$ cat config.mk
export PLATFORM = asap7
export DESIGN_NAME = qspi_flash_reader
export DESIGN_NICKNAME = d
export VERILOG_FILES = /design/src/rtl/qspi_flash_reader.sv
export SDC_FILE = /design/constraint.sdc
export NUM_CORES = 1
export LEC_CHECK = 0
export ABC_AREA = 1
export BUFFER_PORTS_ARGS = -buffer_cell BUFx2_ASAP7_75t_R
export CORE_AREA = 1 1 11.1 13.8
export CORNER = BC
export CTS_CLUSTER_SIZE = 30
export DETAILED_ROUTE_END_ITERATION = 12
export DIE_AREA = 0 0 12.1 14.8
export GPL_ROUTABILITY_DRIVEN = 1
export HOLD_SLACK_MARGIN = 10.0
export PLACE_DENSITY = 0.82
export REMOVE_ABC_BUFFERS = 1
export SLEW_MARGIN = 20
export SYNTH_ARGS = -nofsm -noshare
export SYNTH_HDL_FRONTEND = slang
export SYNTH_SLANG_ARGS = --single-unit
$ cat constraint.sdc
# times in ps, capacitances in fF
create_clock -name clk -period 210 [get_ports clk]
set_input_delay 42 -clock clk [delete_from_list [all_inputs] [get_ports clk]]
set_output_delay 42 -clock clk [all_outputs]
set_load 0.5 [all_outputs]
$ cat src/rtl/qspi_flash_reader.sv
// qspi_flash_reader: drives the qspi engine through the flash wake command
// (0xAB) and Quad Output Fast Read (0x6B) bursts, and returns a
// back-pressured byte stream.
module qspi_flash_reader #(
    parameter int unsigned WAKE_CYCLES    = 64,
    parameter int unsigned CS_HIGH_CYCLES = 4,
    parameter int unsigned LEN_WIDTH      = 16
) (
    input  logic                 clk,
    input  logic                 reset_n,
    input  logic                 req_valid,
    output logic                 req_ready,
    input  logic [23:0]          req_addr,
    input  logic [LEN_WIDTH-1:0] req_len,
    output logic [7:0]           rd_data,
    output logic                 rd_valid,
    input  logic                 rd_ready,
    output logic                 rd_last,
    output logic                 done,
    output logic                 busy,
    output logic                 init_done,
    output logic                 flash_cs_n,
    output logic                 qspi_start,
    output logic                 qspi_qio_mode,
    output logic                 qspi_dummy,
    output logic                 qspi_delay_cycle,
    output logic [31:0]          qspi_tx_data,
    output logic [5:0]           qspi_tx_size,
    output logic [3:0]           qspi_rx_size,
    input  logic [7:0]           qspi_rx_data,
    input  logic                 qspi_tx_complete,
    input  logic                 qspi_rx_complete
);

    localparam int unsigned CNT_MAX = (WAKE_CYCLES > CS_HIGH_CYCLES) ? WAKE_CYCLES : CS_HIGH_CYCLES;
    localparam int unsigned CNT_W   = $clog2(CNT_MAX + 1);

    typedef enum logic [3:0] {
        WAKE_CMD, WAKE_WAIT_TX, WAKE_GAP, IDLE, CMD, CMD_WAIT,
        DUMMY, DUMMY_WAIT, DATA, DATA_WAIT, CS_HOLD
    } state_t;

    state_t               state, state_nxt;
    logic [CNT_W-1:0]     cnt;
    logic [23:0]          addr;
    logic [LEN_WIDTH-1:0] remaining;
    // One setup cycle in WAKE_CMD/CMD so CS is low a full cycle before start.
    logic                 armed;

    logic wake_last, hold_last, len_one;
    assign wake_last = (cnt == CNT_W'(WAKE_CYCLES - 1));
    assign hold_last = (cnt == CNT_W'(CS_HIGH_CYCLES - 1));
    assign len_one   = (remaining == LEN_WIDTH'(1));

    // State register
    always_ff @(posedge clk or negedge reset_n) begin
        if (!reset_n) state <= WAKE_CMD;
        else          state <= state_nxt;
    end

    // Next-state logic
    always_comb begin
        state_nxt = state;
        case (state)
            WAKE_CMD:     if (armed) state_nxt = WAKE_WAIT_TX;
            WAKE_WAIT_TX: if (qspi_tx_complete) state_nxt = WAKE_GAP;
            WAKE_GAP:     if (wake_last) state_nxt = IDLE;
            IDLE:         if (req_valid && req_len != '0) state_nxt = CMD;
            CMD:          if (armed) state_nxt = CMD_WAIT;
            CMD_WAIT:     if (qspi_tx_complete) state_nxt = DUMMY;
            DUMMY:        state_nxt = DUMMY_WAIT;
            DUMMY_WAIT:   if (qspi_rx_complete) state_nxt = DATA;
            DATA:         if (!rd_valid) state_nxt = DATA_WAIT;
            DATA_WAIT:    if (qspi_rx_complete) state_nxt = len_one ? CS_HOLD : DATA;
            CS_HOLD:      if (hold_last) state_nxt = IDLE;
            default:      state_nxt = WAKE_CMD;
        endcase
    end

    // Engine command fields and status outputs; non-zero only in start cycles
    always_comb begin
        qspi_start       = 1'b0;
        qspi_qio_mode    = 1'b0;
        qspi_dummy       = 1'b0;
        qspi_delay_cycle = 1'b0;
        qspi_tx_data     = '0;
        qspi_tx_size     = '0;
        qspi_rx_size     = '0;
        req_ready        = (state == IDLE);
        busy             = (state != IDLE);
        case (state)
            WAKE_CMD: if (armed) begin
                qspi_start   = 1'b1;
                qspi_tx_data = {8'hAB, 24'h0};
                qspi_tx_size = 6'd8;
            end
            CMD: if (armed) begin
                qspi_start   = 1'b1;
                qspi_tx_data = {8'h6B, addr};
                qspi_tx_size = 6'd32;
            end
            DUMMY: begin
                qspi_start   = 1'b1;
                qspi_rx_size = 4'd8;
                qspi_dummy   = 1'b1;
            end
            DATA: if (!rd_valid) begin
                qspi_start    = 1'b1;
                qspi_rx_size  = 4'd8;
                qspi_qio_mode = 1'b1;
            end
            default: ;
        endcase
    end

    // Datapath: chip select, counters, request latch and output byte register
    always_ff @(posedge clk or negedge reset_n) begin
        if (!reset_n) begin
            flash_cs_n <= 1'b1;
            armed      <= 1'b0;
            cnt        <= '0;
            addr       <= '0;
            remaining  <= '0;
            rd_data    <= '0;
            rd_valid   <= 1'b0;
            rd_last    <= 1'b0;
            done       <= 1'b0;
            init_done  <= 1'b0;
        end else begin
            done  <= 1'b0;
            armed <= 1'b0;
            if (rd_valid && rd_ready) begin
                rd_valid <= 1'b0;
                rd_last  <= 1'b0;
            end
            case (state)
                WAKE_CMD: begin
                    flash_cs_n <= 1'b0;
                    armed      <= !armed;
                end
                WAKE_WAIT_TX: if (qspi_tx_complete) begin
                    flash_cs_n <= 1'b1;
                    cnt        <= '0;
                end
                WAKE_GAP: begin
                    cnt <= cnt + 1'b1;
                    if (wake_last) begin
                        cnt       <= '0;
                        init_done <= 1'b1;
                    end
                end
                IDLE: if (req_valid) begin
                    addr      <= req_addr;
                    remaining <= req_len;
                    if (req_len == '0) done <= 1'b1;
                    else               flash_cs_n <= 1'b0;
                end
                CMD: armed <= !armed;
                DATA_WAIT: if (qspi_rx_complete) begin
                    rd_data   <= qspi_rx_data;
                    rd_valid  <= 1'b1;
                    rd_last   <= len_one;
                    remaining <= remaining - 1'b1;
                    if (len_one) begin
                        flash_cs_n <= 1'b1;
                        cnt        <= '0;
                    end
                end
                CS_HOLD: begin
                    cnt <= cnt + 1'b1;
                    if (hold_last) begin
                        cnt  <= '0;
                        done <= 1'b1;
                    end
                end
                default: ;
            endcase
        end
    end

endmodule

==> results.cfg, run 1 <==
[critical_path]
reg2reg_from = state[3]$_DFFE_PN0P_
r2r_cells = 10
cp.arrival_ps = 199
cp_max_fo = 9
path_cells = AND2x2 > AND3x1 > AND2x4 > INVx4 > BUFx12f > NOR2x1 > BUFx2
cpPeakStageDelay_ps = 46
r2r_setup_slack_ps = -10
path_class = flop to output pin
crit_path_end_kind = output pin
crit_required_ps = 168
r2r_end = remaining[5]$_DFFE_PN0P_
start_kind = flop
crit_slowest_cell = DFFASRHQNx1

[place]
hpwl_mm = 1.04
port_buffers = 104
gp_congestion = 0.564

[timing]
fin_crit_sh_pct = 115
skew_ps = 3.68
drv_slew = 0
tightest_slew_ps = 77.6
hold_viol_final = 0
hold_ws_ps = 11.8
max_slew_margin_pct = 75.7
fin_setup_tns_ps = -924
fmax_mhz = 4160
fin_crit_ps = 241
setup_viol = 54
rsz0062_at_grt = true
setup_ws_ps = -30.5

[logic_synthesis]
yosysSeqAreaShare_pct = 41.3
syn_inst = 453
syn_avg_cell_area_sq_um = 0.132
ys_warn_count = 1
ys_ff_latch = 65
netlist_area_sq_um = 59.6
yosys.cell_types.count = 33

[outcome]
violations = setup timing
outcome = finished with violations

[cts]
clockBufferDepth = 2
cts_tree = built
cts_sinks = 65
clk_latency_ps = 48
cts_root_buffer = BUFx4
clk_pin_slew_ps = 17
htree_levels = 3
cts_buffers = 9

[detailed_routing]
drcViolationCount = 0
first_iter_violations = 50
drt_wl_total_mm = 1.45
drtPass1Iterations = 4
vias = 4974
vias_per_cell = 6.09
ant_nets = 0
avgRoutedWirePerCell_microns = 1.77

[global_routing]
use_m2_pct = 19.6
grt_util_all_layers_pct = 9.65
grtUsagem3_pct = 21.7
busiest_layer = M3
grt_max_degree = 33
gr-total-overflow = 0
grt_pass1_wl_mm = 2.23
grt_pass1_vias = 4750
use_m4_pct = 2.72

[job]
maxCapViolations = 0

[power_and_ir_drop]
power.density_nw_per_um2 = 35700
max-vdd-ir-drop_v = 0.0107
power_mw = 3.04
p_leak_nw = 49.2

[final_layout]
nFillCells = 610
post-route-util_pct = 66.9
antenna_cells = 0
area_growth_pct = 43.0
drive_above_1_share_pct = 40.7
nets = 772

[hold_path]
min_path_cells = 3
hold-path-endpoint = remaining[7]$_DFFE_PN0P_
min_from = req_len[7]
min_path_type = primary input to flop

[die]
dieArea_sq_um = 179
dieHeight_microns = 14.8
pin_count = 115
start_util_pct = 46.8
core_area_sq_um = 127
die_x_microns = 12.1
rows = 47
layer usage:
metal | wire length, microns | up-vias | part of all wire, %
M3 | 782 | 341 | 54
M2 | 477 | 2671 | 33
M1 | - | 1882 | -
M6 | 1 | 0 | 0.069
M4 | 130 | 78 | 9.0
M7 | 0 | - | 0
M5 | 58 | 2 | 4.0
worst max-delay path, delay by kind of cell, from the launching register on:
family                 cells  cell delay [ps]
buffers and inverters      3               36
and+or+nand+nor            4               65
DFF                        1               46
cells by family after synthesis:
| family | share of synthesized area [%] |
|---|---|
| AND/OR/NAND/NOR | 29.4 |
| AO/OA/AOI/OAI | 19.5 |
| buffers and inverters | 8.31 |
| flip-flops | 41.3 |
| XOR/XNOR | 1.34 |
| other | 0.147 |
where the power goes:
part / internal (mW) / switching, mW
clock: 0.201 / 0.187
combinational: 0.833 / 0.837
sequential: 0.759 / 0.228
total: 1.79 / 1.25
cell type report:
class                      instances  area, sq um  area share (%)
clock buffer                      12         1.56            1.83
clock inverter                     4        0.379           0.444
inverter                          53         2.65            3.11
multi-input combinational        302         31.3            36.7
sequential                        65         24.6            28.9
tap                               94         2.74            3.21
tie                               75         3.28            3.85
timing repair buffer             212         18.7            21.9
flip-flops by register name, summed over array words and instances, names as in the netlist:
name        cells
addr           24
armed           1
cnt             7
done            1
flash_cs_n      1
init_done       1
rd_data         8
rd_last         1
rd_valid        1
remaining      16
state           4
repair_timing:
item                       CTS  global route
gates resized for setup     52            41
hold buffers                37             2
hold endpoints to repair    53             2
pin swaps                    7            22
gates cloned                 1             1
setup endpoints to repair   77            86
setup buffers               20            20
per-stage QoR:
stage / cell area [sq um] / setup WS [ps] / std cells
final: 85.3 / -30.5 / 817
after global routing: 85.3 / -37.1 / 817
after CTS: 81.9 / -32.2 / 798
after detailed placement: 73.8 / -4.02 / 724
after global placement: 73.8 / 0.169 / 724
after floorplan: 60.3 / -64.6 / 495
cell usage in the layout, fill, tap and decap left out, drive strengths merged:
cell type / Yosys / routed
BUF: 31 / 224
NOR2: 103 / 103
DFFASRHQN: 65 / 65
TIEHI: 1 / 65
INV: 53 / 57
AO21: 53 / 53
NAND2: 50 / 50
OAI21: 22 / 22
AND2: 12 / 12
OAI22: 10 / 10
AOI21: 10 / 10
TIELO: 1 / 10
NAND3: 7 / 7
AND3: 7 / 7
OA21: 6 / 6
AOI22: 4 / 4
OR2: 3 / 3
OA211: 3 / 3
XOR2: 3 / 3
AND4: 2 / 2
XNOR2: 2 / 2
NOR3: 2 / 2
AO32: 1 / 1
AO22: 1 / 1
OR4: 1 / 1
synth_stat cells (all sizes together):
| library cell | count | area, sq um |
|---|---|---|
| TIEHI | 1 | 0.0437 |
| OR2 | 3 | 0.262 |
| NAND3 | 7 | 1.12 |
| AND3 | 7 | 0.612 |
| XOR2 | 3 | 0.481 |
| OAI22 | 10 | 1.46 |
| OAI21 | 22 | 2.57 |
| AOI21 | 10 | 1.17 |
| OR4 | 1 | 0.102 |
| XNOR2 | 2 | 0.321 |
| DFFASRHQN | 65 | 24.6 |
| NOR3 | 2 | 0.321 |
| BUF | 31 | 2.48 |
| AO22 | 1 | 0.131 |
| INV | 53 | 2.48 |
| NOR2 | 103 | 9.24 |
| OA211 | 3 | 0.350 |
| AO21 | 53 | 4.64 |
| AND2 | 12 | 1.11 |
| AND4 | 2 | 0.204 |
| OA21 | 6 | 0.612 |
| TIELO | 1 | 0.0437 |
| AO32 | 1 | 0.117 |
| NAND2 | 50 | 4.55 |
| AOI22 | 4 | 0.583 |
worst max path at each step:
stage,end,slack (ps),cells after the start,startpoint
3_5_place_dp,addr[23]$_DFFE_PN0P_,-4,7,state[3]$_DFFE_PN0P_
5_1_grt,qspi_tx_data[13],-37,7,state[0]$_DFFE_PN0P_
2_1_floorplan,remaining[14]$_DFFE_PN0P_,-65,9,state[2]$_DFFE_PN0P_
3_3_place_gp,addr[11]$_DFFE_PN0P_,0.2,7,state[3]$_DFFE_PN0P_
4_1_cts,qspi_tx_data[17],-32,7,state[0]$_DFFE_PN0P_
6_report,qspi_tx_data[18],-31,7,state[0]$_DFFE_PN0P_
Power figures use the tool's default switching activity.
==> inputs of run 2 (changes only) <==
--- a/config.mk
+++ b/config.mk
@@ -14,7 +14,7 @@
 export DIE_AREA = 0 0 12.1 14.8
 export GPL_ROUTABILITY_DRIVEN = 1
 export HOLD_SLACK_MARGIN = 10.0
-export PLACE_DENSITY = 0.82
+export PLACE_DENSITY = 0.76
 export REMOVE_ABC_BUFFERS = 1
 export SLEW_MARGIN = 20
 export SYNTH_ARGS = -nofsm -noshare
==> run 2 against run 1 <==
Compared with the run above: the run still ends with setup timing unresolved; combinational power about the same; register-to-register slack improved by 13 ps; non-clock buffer count decreased by 2; global-route usage decreased by 0.21 points; critical path type unchanged.
==> results.cfg, run 2 (synthesis gave the netlist of run 1 again) <==
[hold_path]
hold-path-endpoint = remaining[7]$_DFFE_PN0P_
min_from = req_len[7]
min_path_cells = 3
min_path_type = primary input to flop

[critical_path]
r2r_cells = 10
start_kind = flop
cpMostUsedCell = BUFx3
r2r_setup_slack_ps = 3
reg2reg_from = state[1]$_DFFE_PN0P_
path_cells = BUFx3 > BUFx6f > NOR2x2 > AND2x4 > AO21x1 > OR2x2 > BUFx3
cpPeakStageDelay_ps = 48
crit_path_end_kind = output pin
r2r_end = addr[18]$_DFFE_PN0P_
cp_max_fo = 3
path_class = flop to output pin
crit_required_ps = 168
crit_buf_inv = 3
cp.arrival_ps = 202
crit_slowest_cell = DFFASRHQNx1
critPathTopFamily = flip-flops

[die]
core_area_sq_um = 127
die_x_microns = 12.1
dieArea_sq_um = 179
pin_count = 115
dieHeight_microns = 14.8
rows = 47
start_util_pct = 46.8

[detailed_routing]
drcViolationCount = 0
drtPass1Iterations = 3
drt_wl_total_mm = 1.39
avgRoutedWirePerCell_microns = 1.71
vias_per_cell = 5.91
first_iter_violations = 138
ant_nets = 0
vias = 4814

[final_layout]
nFillCells = 642
drive_above_1_share_pct = 39.9
largestRegisters = addr x24, remaining x16, rd_data x8
regMostFlops = addr
final_common_cell = BUFx2
antenna_cells = 0
largest_reg_flops = 24
post-route-cell-area_sq_um = 84.3
nets = 770
final_cell_mix = BUFx2, NOR2x1, BUFx3
post-route-util_pct = 66.1
area_growth_pct = 41.3

[timing]
setup_ws_ps = -34.0
fin_crit_ps = 244
tightest_slew_ps = 87.2
hold_viol_final = 0
setup_viol = 36
fmax_mhz = 4100
fin_setup_tns_ps = -927
skew_ps = 3.25
drv_slew = 0
fin_crit_sh_pct = 116
max_slew_margin_pct = 72.8
rsz0062_at_grt = true

[cts]
cts_root_buffer = BUFx4
clockBufferDepth = 2
clk_latency_ps = 47
htree_levels = 3
cts_tree = built
cts_sinks = 65
clk_pin_slew_ps = 18
cts_buffers = 9

[global_routing]
grt_pass1_vias = 4699
gr-total-overflow = 0
grt_max_degree = 29
grt_util_all_layers_pct = 9.44
grt_pass1_wl_mm = 2.20

[place]
port_buffers = 104
hpwl_mm = 1.02
place_area_sq_um = 73.8
gp_congestion = 0.558

[power_and_ir_drop]
p_leak_nw = 47.6
max-vdd-ir-drop_v = 0.0105
power.density_nw_per_um2 = 35300

[job]
maxCapViolations = 0

[outcome]
outcome = finished with violations
violations = setup timing
-- run 2: cell types whose count changed in the layout (fill, tap and decap cells not counted), sizes merged --
cell  before  now
BUF      224  221
INV       57   58
-- run 2: metrics by stage --
step / setup WS [ps] / hold WS [ps] / power, mW / instances
2_1_floorplan: -64.6 / 16.2 / 2.02 / 495
3_3_place_gp: 3.14 / 40.4 / 2.34 / 724
3_5_place_dp: 1.76 / 41.2 / 2.36 / 724
4_1_cts: -32.4 / 10.3 / 2.87 / 796
5_1_grt: -40.3 / 11.0 / 3.07 / 815
6_report: -34.0 / 13.1 / 2.97 / 815
-- run 2: final cells by class --
cell class / count / area (sq um) / area share [%]
Clock buffer: 11 / 1.22 / 1.45
Clock inverter: 5 / 0.452 / 0.536
Inverter: 53 / 2.61 / 3.10
Multi-Input combinational cell: 302 / 31.0 / 36.7
Sequential cell: 65 / 24.6 / 29.2
Tap cell: 94 / 2.74 / 3.25
Tie cell: 75 / 3.28 / 3.89
Timing Repair Buffer: 210 / 18.4 / 21.8
-- run 2: repair_timing --
action / 4_1_cts / 5_1_grt
hold endpoints to repair: 58 / 1
endpoints found under the setup margin: 48 / 79
resized for setup: 63 / 22
cloned: 2 / 1
hold buffers: 38 / 1
pin swaps: 7 / 15
setup buffers: 16 / 21
-- run 2: worst register-to-register path, stage by stage, from the launching register on --
cell and delay, ps:
DFFASRHQNx1 48, BUFx3 19, BUFx6f 12, NOR2x2 7, INVx2 8, NOR2x2 13
NAND2x2 19, INVx4 15, BUFx12f 22, NOR2x1 18, AO21x1 13
-- run 2: how the worst max path moves through the flow --
| stage | start | depth (start not counted) | endpoint |
|---|---|---|---|
| 6_report | state[1]$_DFFE_PN0P_ | 7 | qspi_start |
| 5_1_grt | state[1]$_DFFE_PN0P_ | 7 | qspi_start |
| 3_3_place_gp | state[1]$_DFFE_PN0P_ | 7 | qspi_tx_data[17] |
| 3_5_place_dp | state[1]$_DFFE_PN0P_ | 7 | qspi_tx_data[17] |
| 2_1_floorplan | state[2]$_DFFE_PN0P_ | 9 | remaining[14]$_DFFE_PN0P_ |
| 4_1_cts | state[1]$_DFFE_PN0P_ | 7 | qspi_tx_data[17] |
-- run 2: report_power, final --
group | internal, mW | switching [mW] | leakage [nW]
Sequential | 0.759 | 0.220 | 7.43
Clock | 0.156 | 0.187 | 1.30
Combinational | 0.827 | 0.824 | 38.9
-- run 2: layer usage --
layer  up-vias  wire length (microns)  global-route usage [%]
M6           0                      0                       0
M3         309                    743                    20.5
M4          73                    137                    2.61
M2        2553                    450                    19.8
M7           -                      0                       0
M1        1879                      -                       -
M5           0                     59                    2.89
==> inputs of run 3 (changes only) <==
--- a/config.mk
+++ b/config.mk
@@ -16,7 +16,9 @@
 export HOLD_SLACK_MARGIN = 10.0
 export PLACE_DENSITY = 0.76
 export REMOVE_ABC_BUFFERS = 1
+export SKIP_CTS_REPAIR_TIMING = 1
 export SLEW_MARGIN = 20
 export SYNTH_ARGS = -nofsm -noshare
 export SYNTH_HDL_FRONTEND = slang
 export SYNTH_SLANG_ARGS = --single-unit
+export TNS_END_PERCENT = 30
==> run 3 against run 2 <==
Compared with the run above: the run still ends with setup timing unresolved; fmax fell by 3.0%; cell count fell by 2.9%; worst hold slack got worse by 0.40 ps; first-iteration DRC count fell by 16%; clock skew rose by 0.073 ps; die area did not move; largest cell class unchanged; highest routed layer unchanged.
==> results.cfg, run 3 (synthesis gave the netlist of run 1 again) <==
[final_layout]
seqCellArea_sq_um = 24.6
post-route-util_pct = 63.5
largest_reg_flops = 24
regMostFlops = addr
area_growth_pct = 35.7
post-route-cell-area_sq_um = 80.9
final_common_cell = BUFx2
largestRegisters = addr x24, remaining x16, rd_data x8
antenna_cells = 0
final_cell_mix = BUFx2, NOR2x1, DFFASRHQNx1, TIEHIx1, AO21x1
nFillCells = 679
multi_input_area_sq_um = 30.7
drive_above_1_share_pct = 37.2
nets = 746

[global_routing]
gr-total-overflow = 0
grt_pass1_wl_mm = 2.03
grt_util_all_layers_pct = 8.76
grt_max_degree = 29
grt_pass1_vias = 4320

[detailed_routing]
first_iter_violations = 116
drt_wl_total_mm = 1.33
drtPass1Iterations = 3
vias_per_cell = 5.96
ant_nets = 0
avgRoutedWirePerCell_microns = 1.68
vias = 4716
drcViolationCount = 0

[die]
pin_count = 115
start_util_pct = 46.8
dieHeight_microns = 14.8
die_x_microns = 12.1
dieArea_sq_um = 179
rows = 47
core_area_sq_um = 127

[hold_path]
min_path_type = primary input to flop
min_path_cells = 3
min_from = req_len[11]
hold-path-endpoint = remaining[11]$_DFFE_PN0P_

[cts]
cts_buffers = 9
clk_pin_slew_ps = 18
cts_root_buffer = BUFx4
cts_sinks = 65
htree_levels = 3
clockBufferDepth = 2
cts_tree = built
clk_latency_ps = 47

[place]
port_buffers = 104
gp_congestion = 0.558
hpwl_mm = 1.02
place_area_sq_um = 73.8

[critical_path]
crit_required_ps = 168
critPathTopFamily = simple AND/OR/NAND/NOR gates
path_cells = AND2x2 > AND3x1 > AND2x4 > INVx5 > BUFx4f > NOR2x1 > BUFx2
cp_num_cells = 7
start_kind = flop
r2r_cells = 10
path_class = flop to output pin
r2r_end = addr[18]$_DFFE_PN0P_
crit_buf_inv = 3
crit_path_end_kind = output pin
crit_slowest_cell = DFFASRHQNx1
reg2reg_from = state[1]$_DFFE_PN0P_
cp_max_fo = 5
r2r_setup_slack_ps = -15
cpPeakStageDelay_ps = 52
cp.arrival_ps = 210

[timing]
hold_viol_final = 0
max_slew_margin_pct = 71.8
fin_crit_ps = 252
setup_viol = 71
skew_ps = 3.33
tightest_slew_ps = 90.4
drv_slew = 0
setup_ws_ps = -41.6
fin_crit_sh_pct = 120
rsz0062_at_grt = true
fin_setup_tns_ps = -1460
fmax_mhz = 3970

[outcome]
violations = setup timing
outcome = finished with violations

[power_and_ir_drop]
max-vdd-ir-drop_v = 0.0106
power.density_nw_per_um2 = 35000
p_leak_nw = 43.4
power_mw = 2.83

[job]
maxCapViolations = 0
[run 3: cell types whose count changed in the layout (fill, tap and decap cells not counted), sizes merged]
cell  previous run  this run
BUF            221       197
[run 3: per-stage QoR]
stage	setup WS [ps]	std cells	hold slack [ps]
after floorplan	-64.6	495	16.2
after global placement	3.14	724	40.4
after detailed placement	1.76	724	41.2
after CTS	-52.1	740	4.78
after global routing	-46.1	791	11.0
final	-41.6	791	12.7
[run 3: how the worst max path moves through the flow]
stage,from,endpoint,slack [ps]
3_5_place_dp,state[1]$_DFFE_PN0P_,qspi_tx_data[17],2
4_1_cts,state[1]$_DFFE_PN0P_,qspi_tx_data[17],-52
2_1_floorplan,state[2]$_DFFE_PN0P_,remaining[14]$_DFFE_PN0P_,-65
3_3_place_gp,state[1]$_DFFE_PN0P_,qspi_tx_data[17],3
6_report,state[1]$_DFFE_PN0P_,qspi_tx_data[12],-42
5_1_grt,state[1]$_DFFE_PN0P_,qspi_tx_data[12],-46
[run 3: cell type report]
type	instances	share of cell area [%]
Inverter	53	3.22
Tap cell	94	3.39
Tie cell	75	4.05
Clock buffer	11	1.51
Timing Repair Buffer	186	18.9
Sequential cell	65	30.4
Clock inverter	5	0.558
Multi-Input combinational cell	302	37.9
[run 3: power breakdown]
part           leakage (nW)  internal [mW]  switching (mW)
clock network          1.30          0.156           0.188
logic                  34.6          0.729           0.779
registers              7.43          0.759           0.223
[run 3: layer usage]
metal  global-route usage, %  vias to the layer above  part of all wire [%]  wire length (microns)
M3                      18.2                      272                    53                    701
M1                         -                     1831                     -                      -
M5                      3.48                        0                   4.8                     64
M6                         0                        0                     0                      0
M7                         0                        -                     0                      0
M2                      18.3                     2536                    34                    447
M4                      2.76                       77                   8.6                    114
[run 3: worst register-to-register path, stage delays in order, from the launching register on]
cell	delay, ps
DFFASRHQNx1	52
BUFx3	19
BUFx3	12
NOR2x1	10
INVx2	11
NOR2x2	11
NAND2x2	20
INVx4	16
BUFx6f	25
NOR2x1	20
AO21x1	13
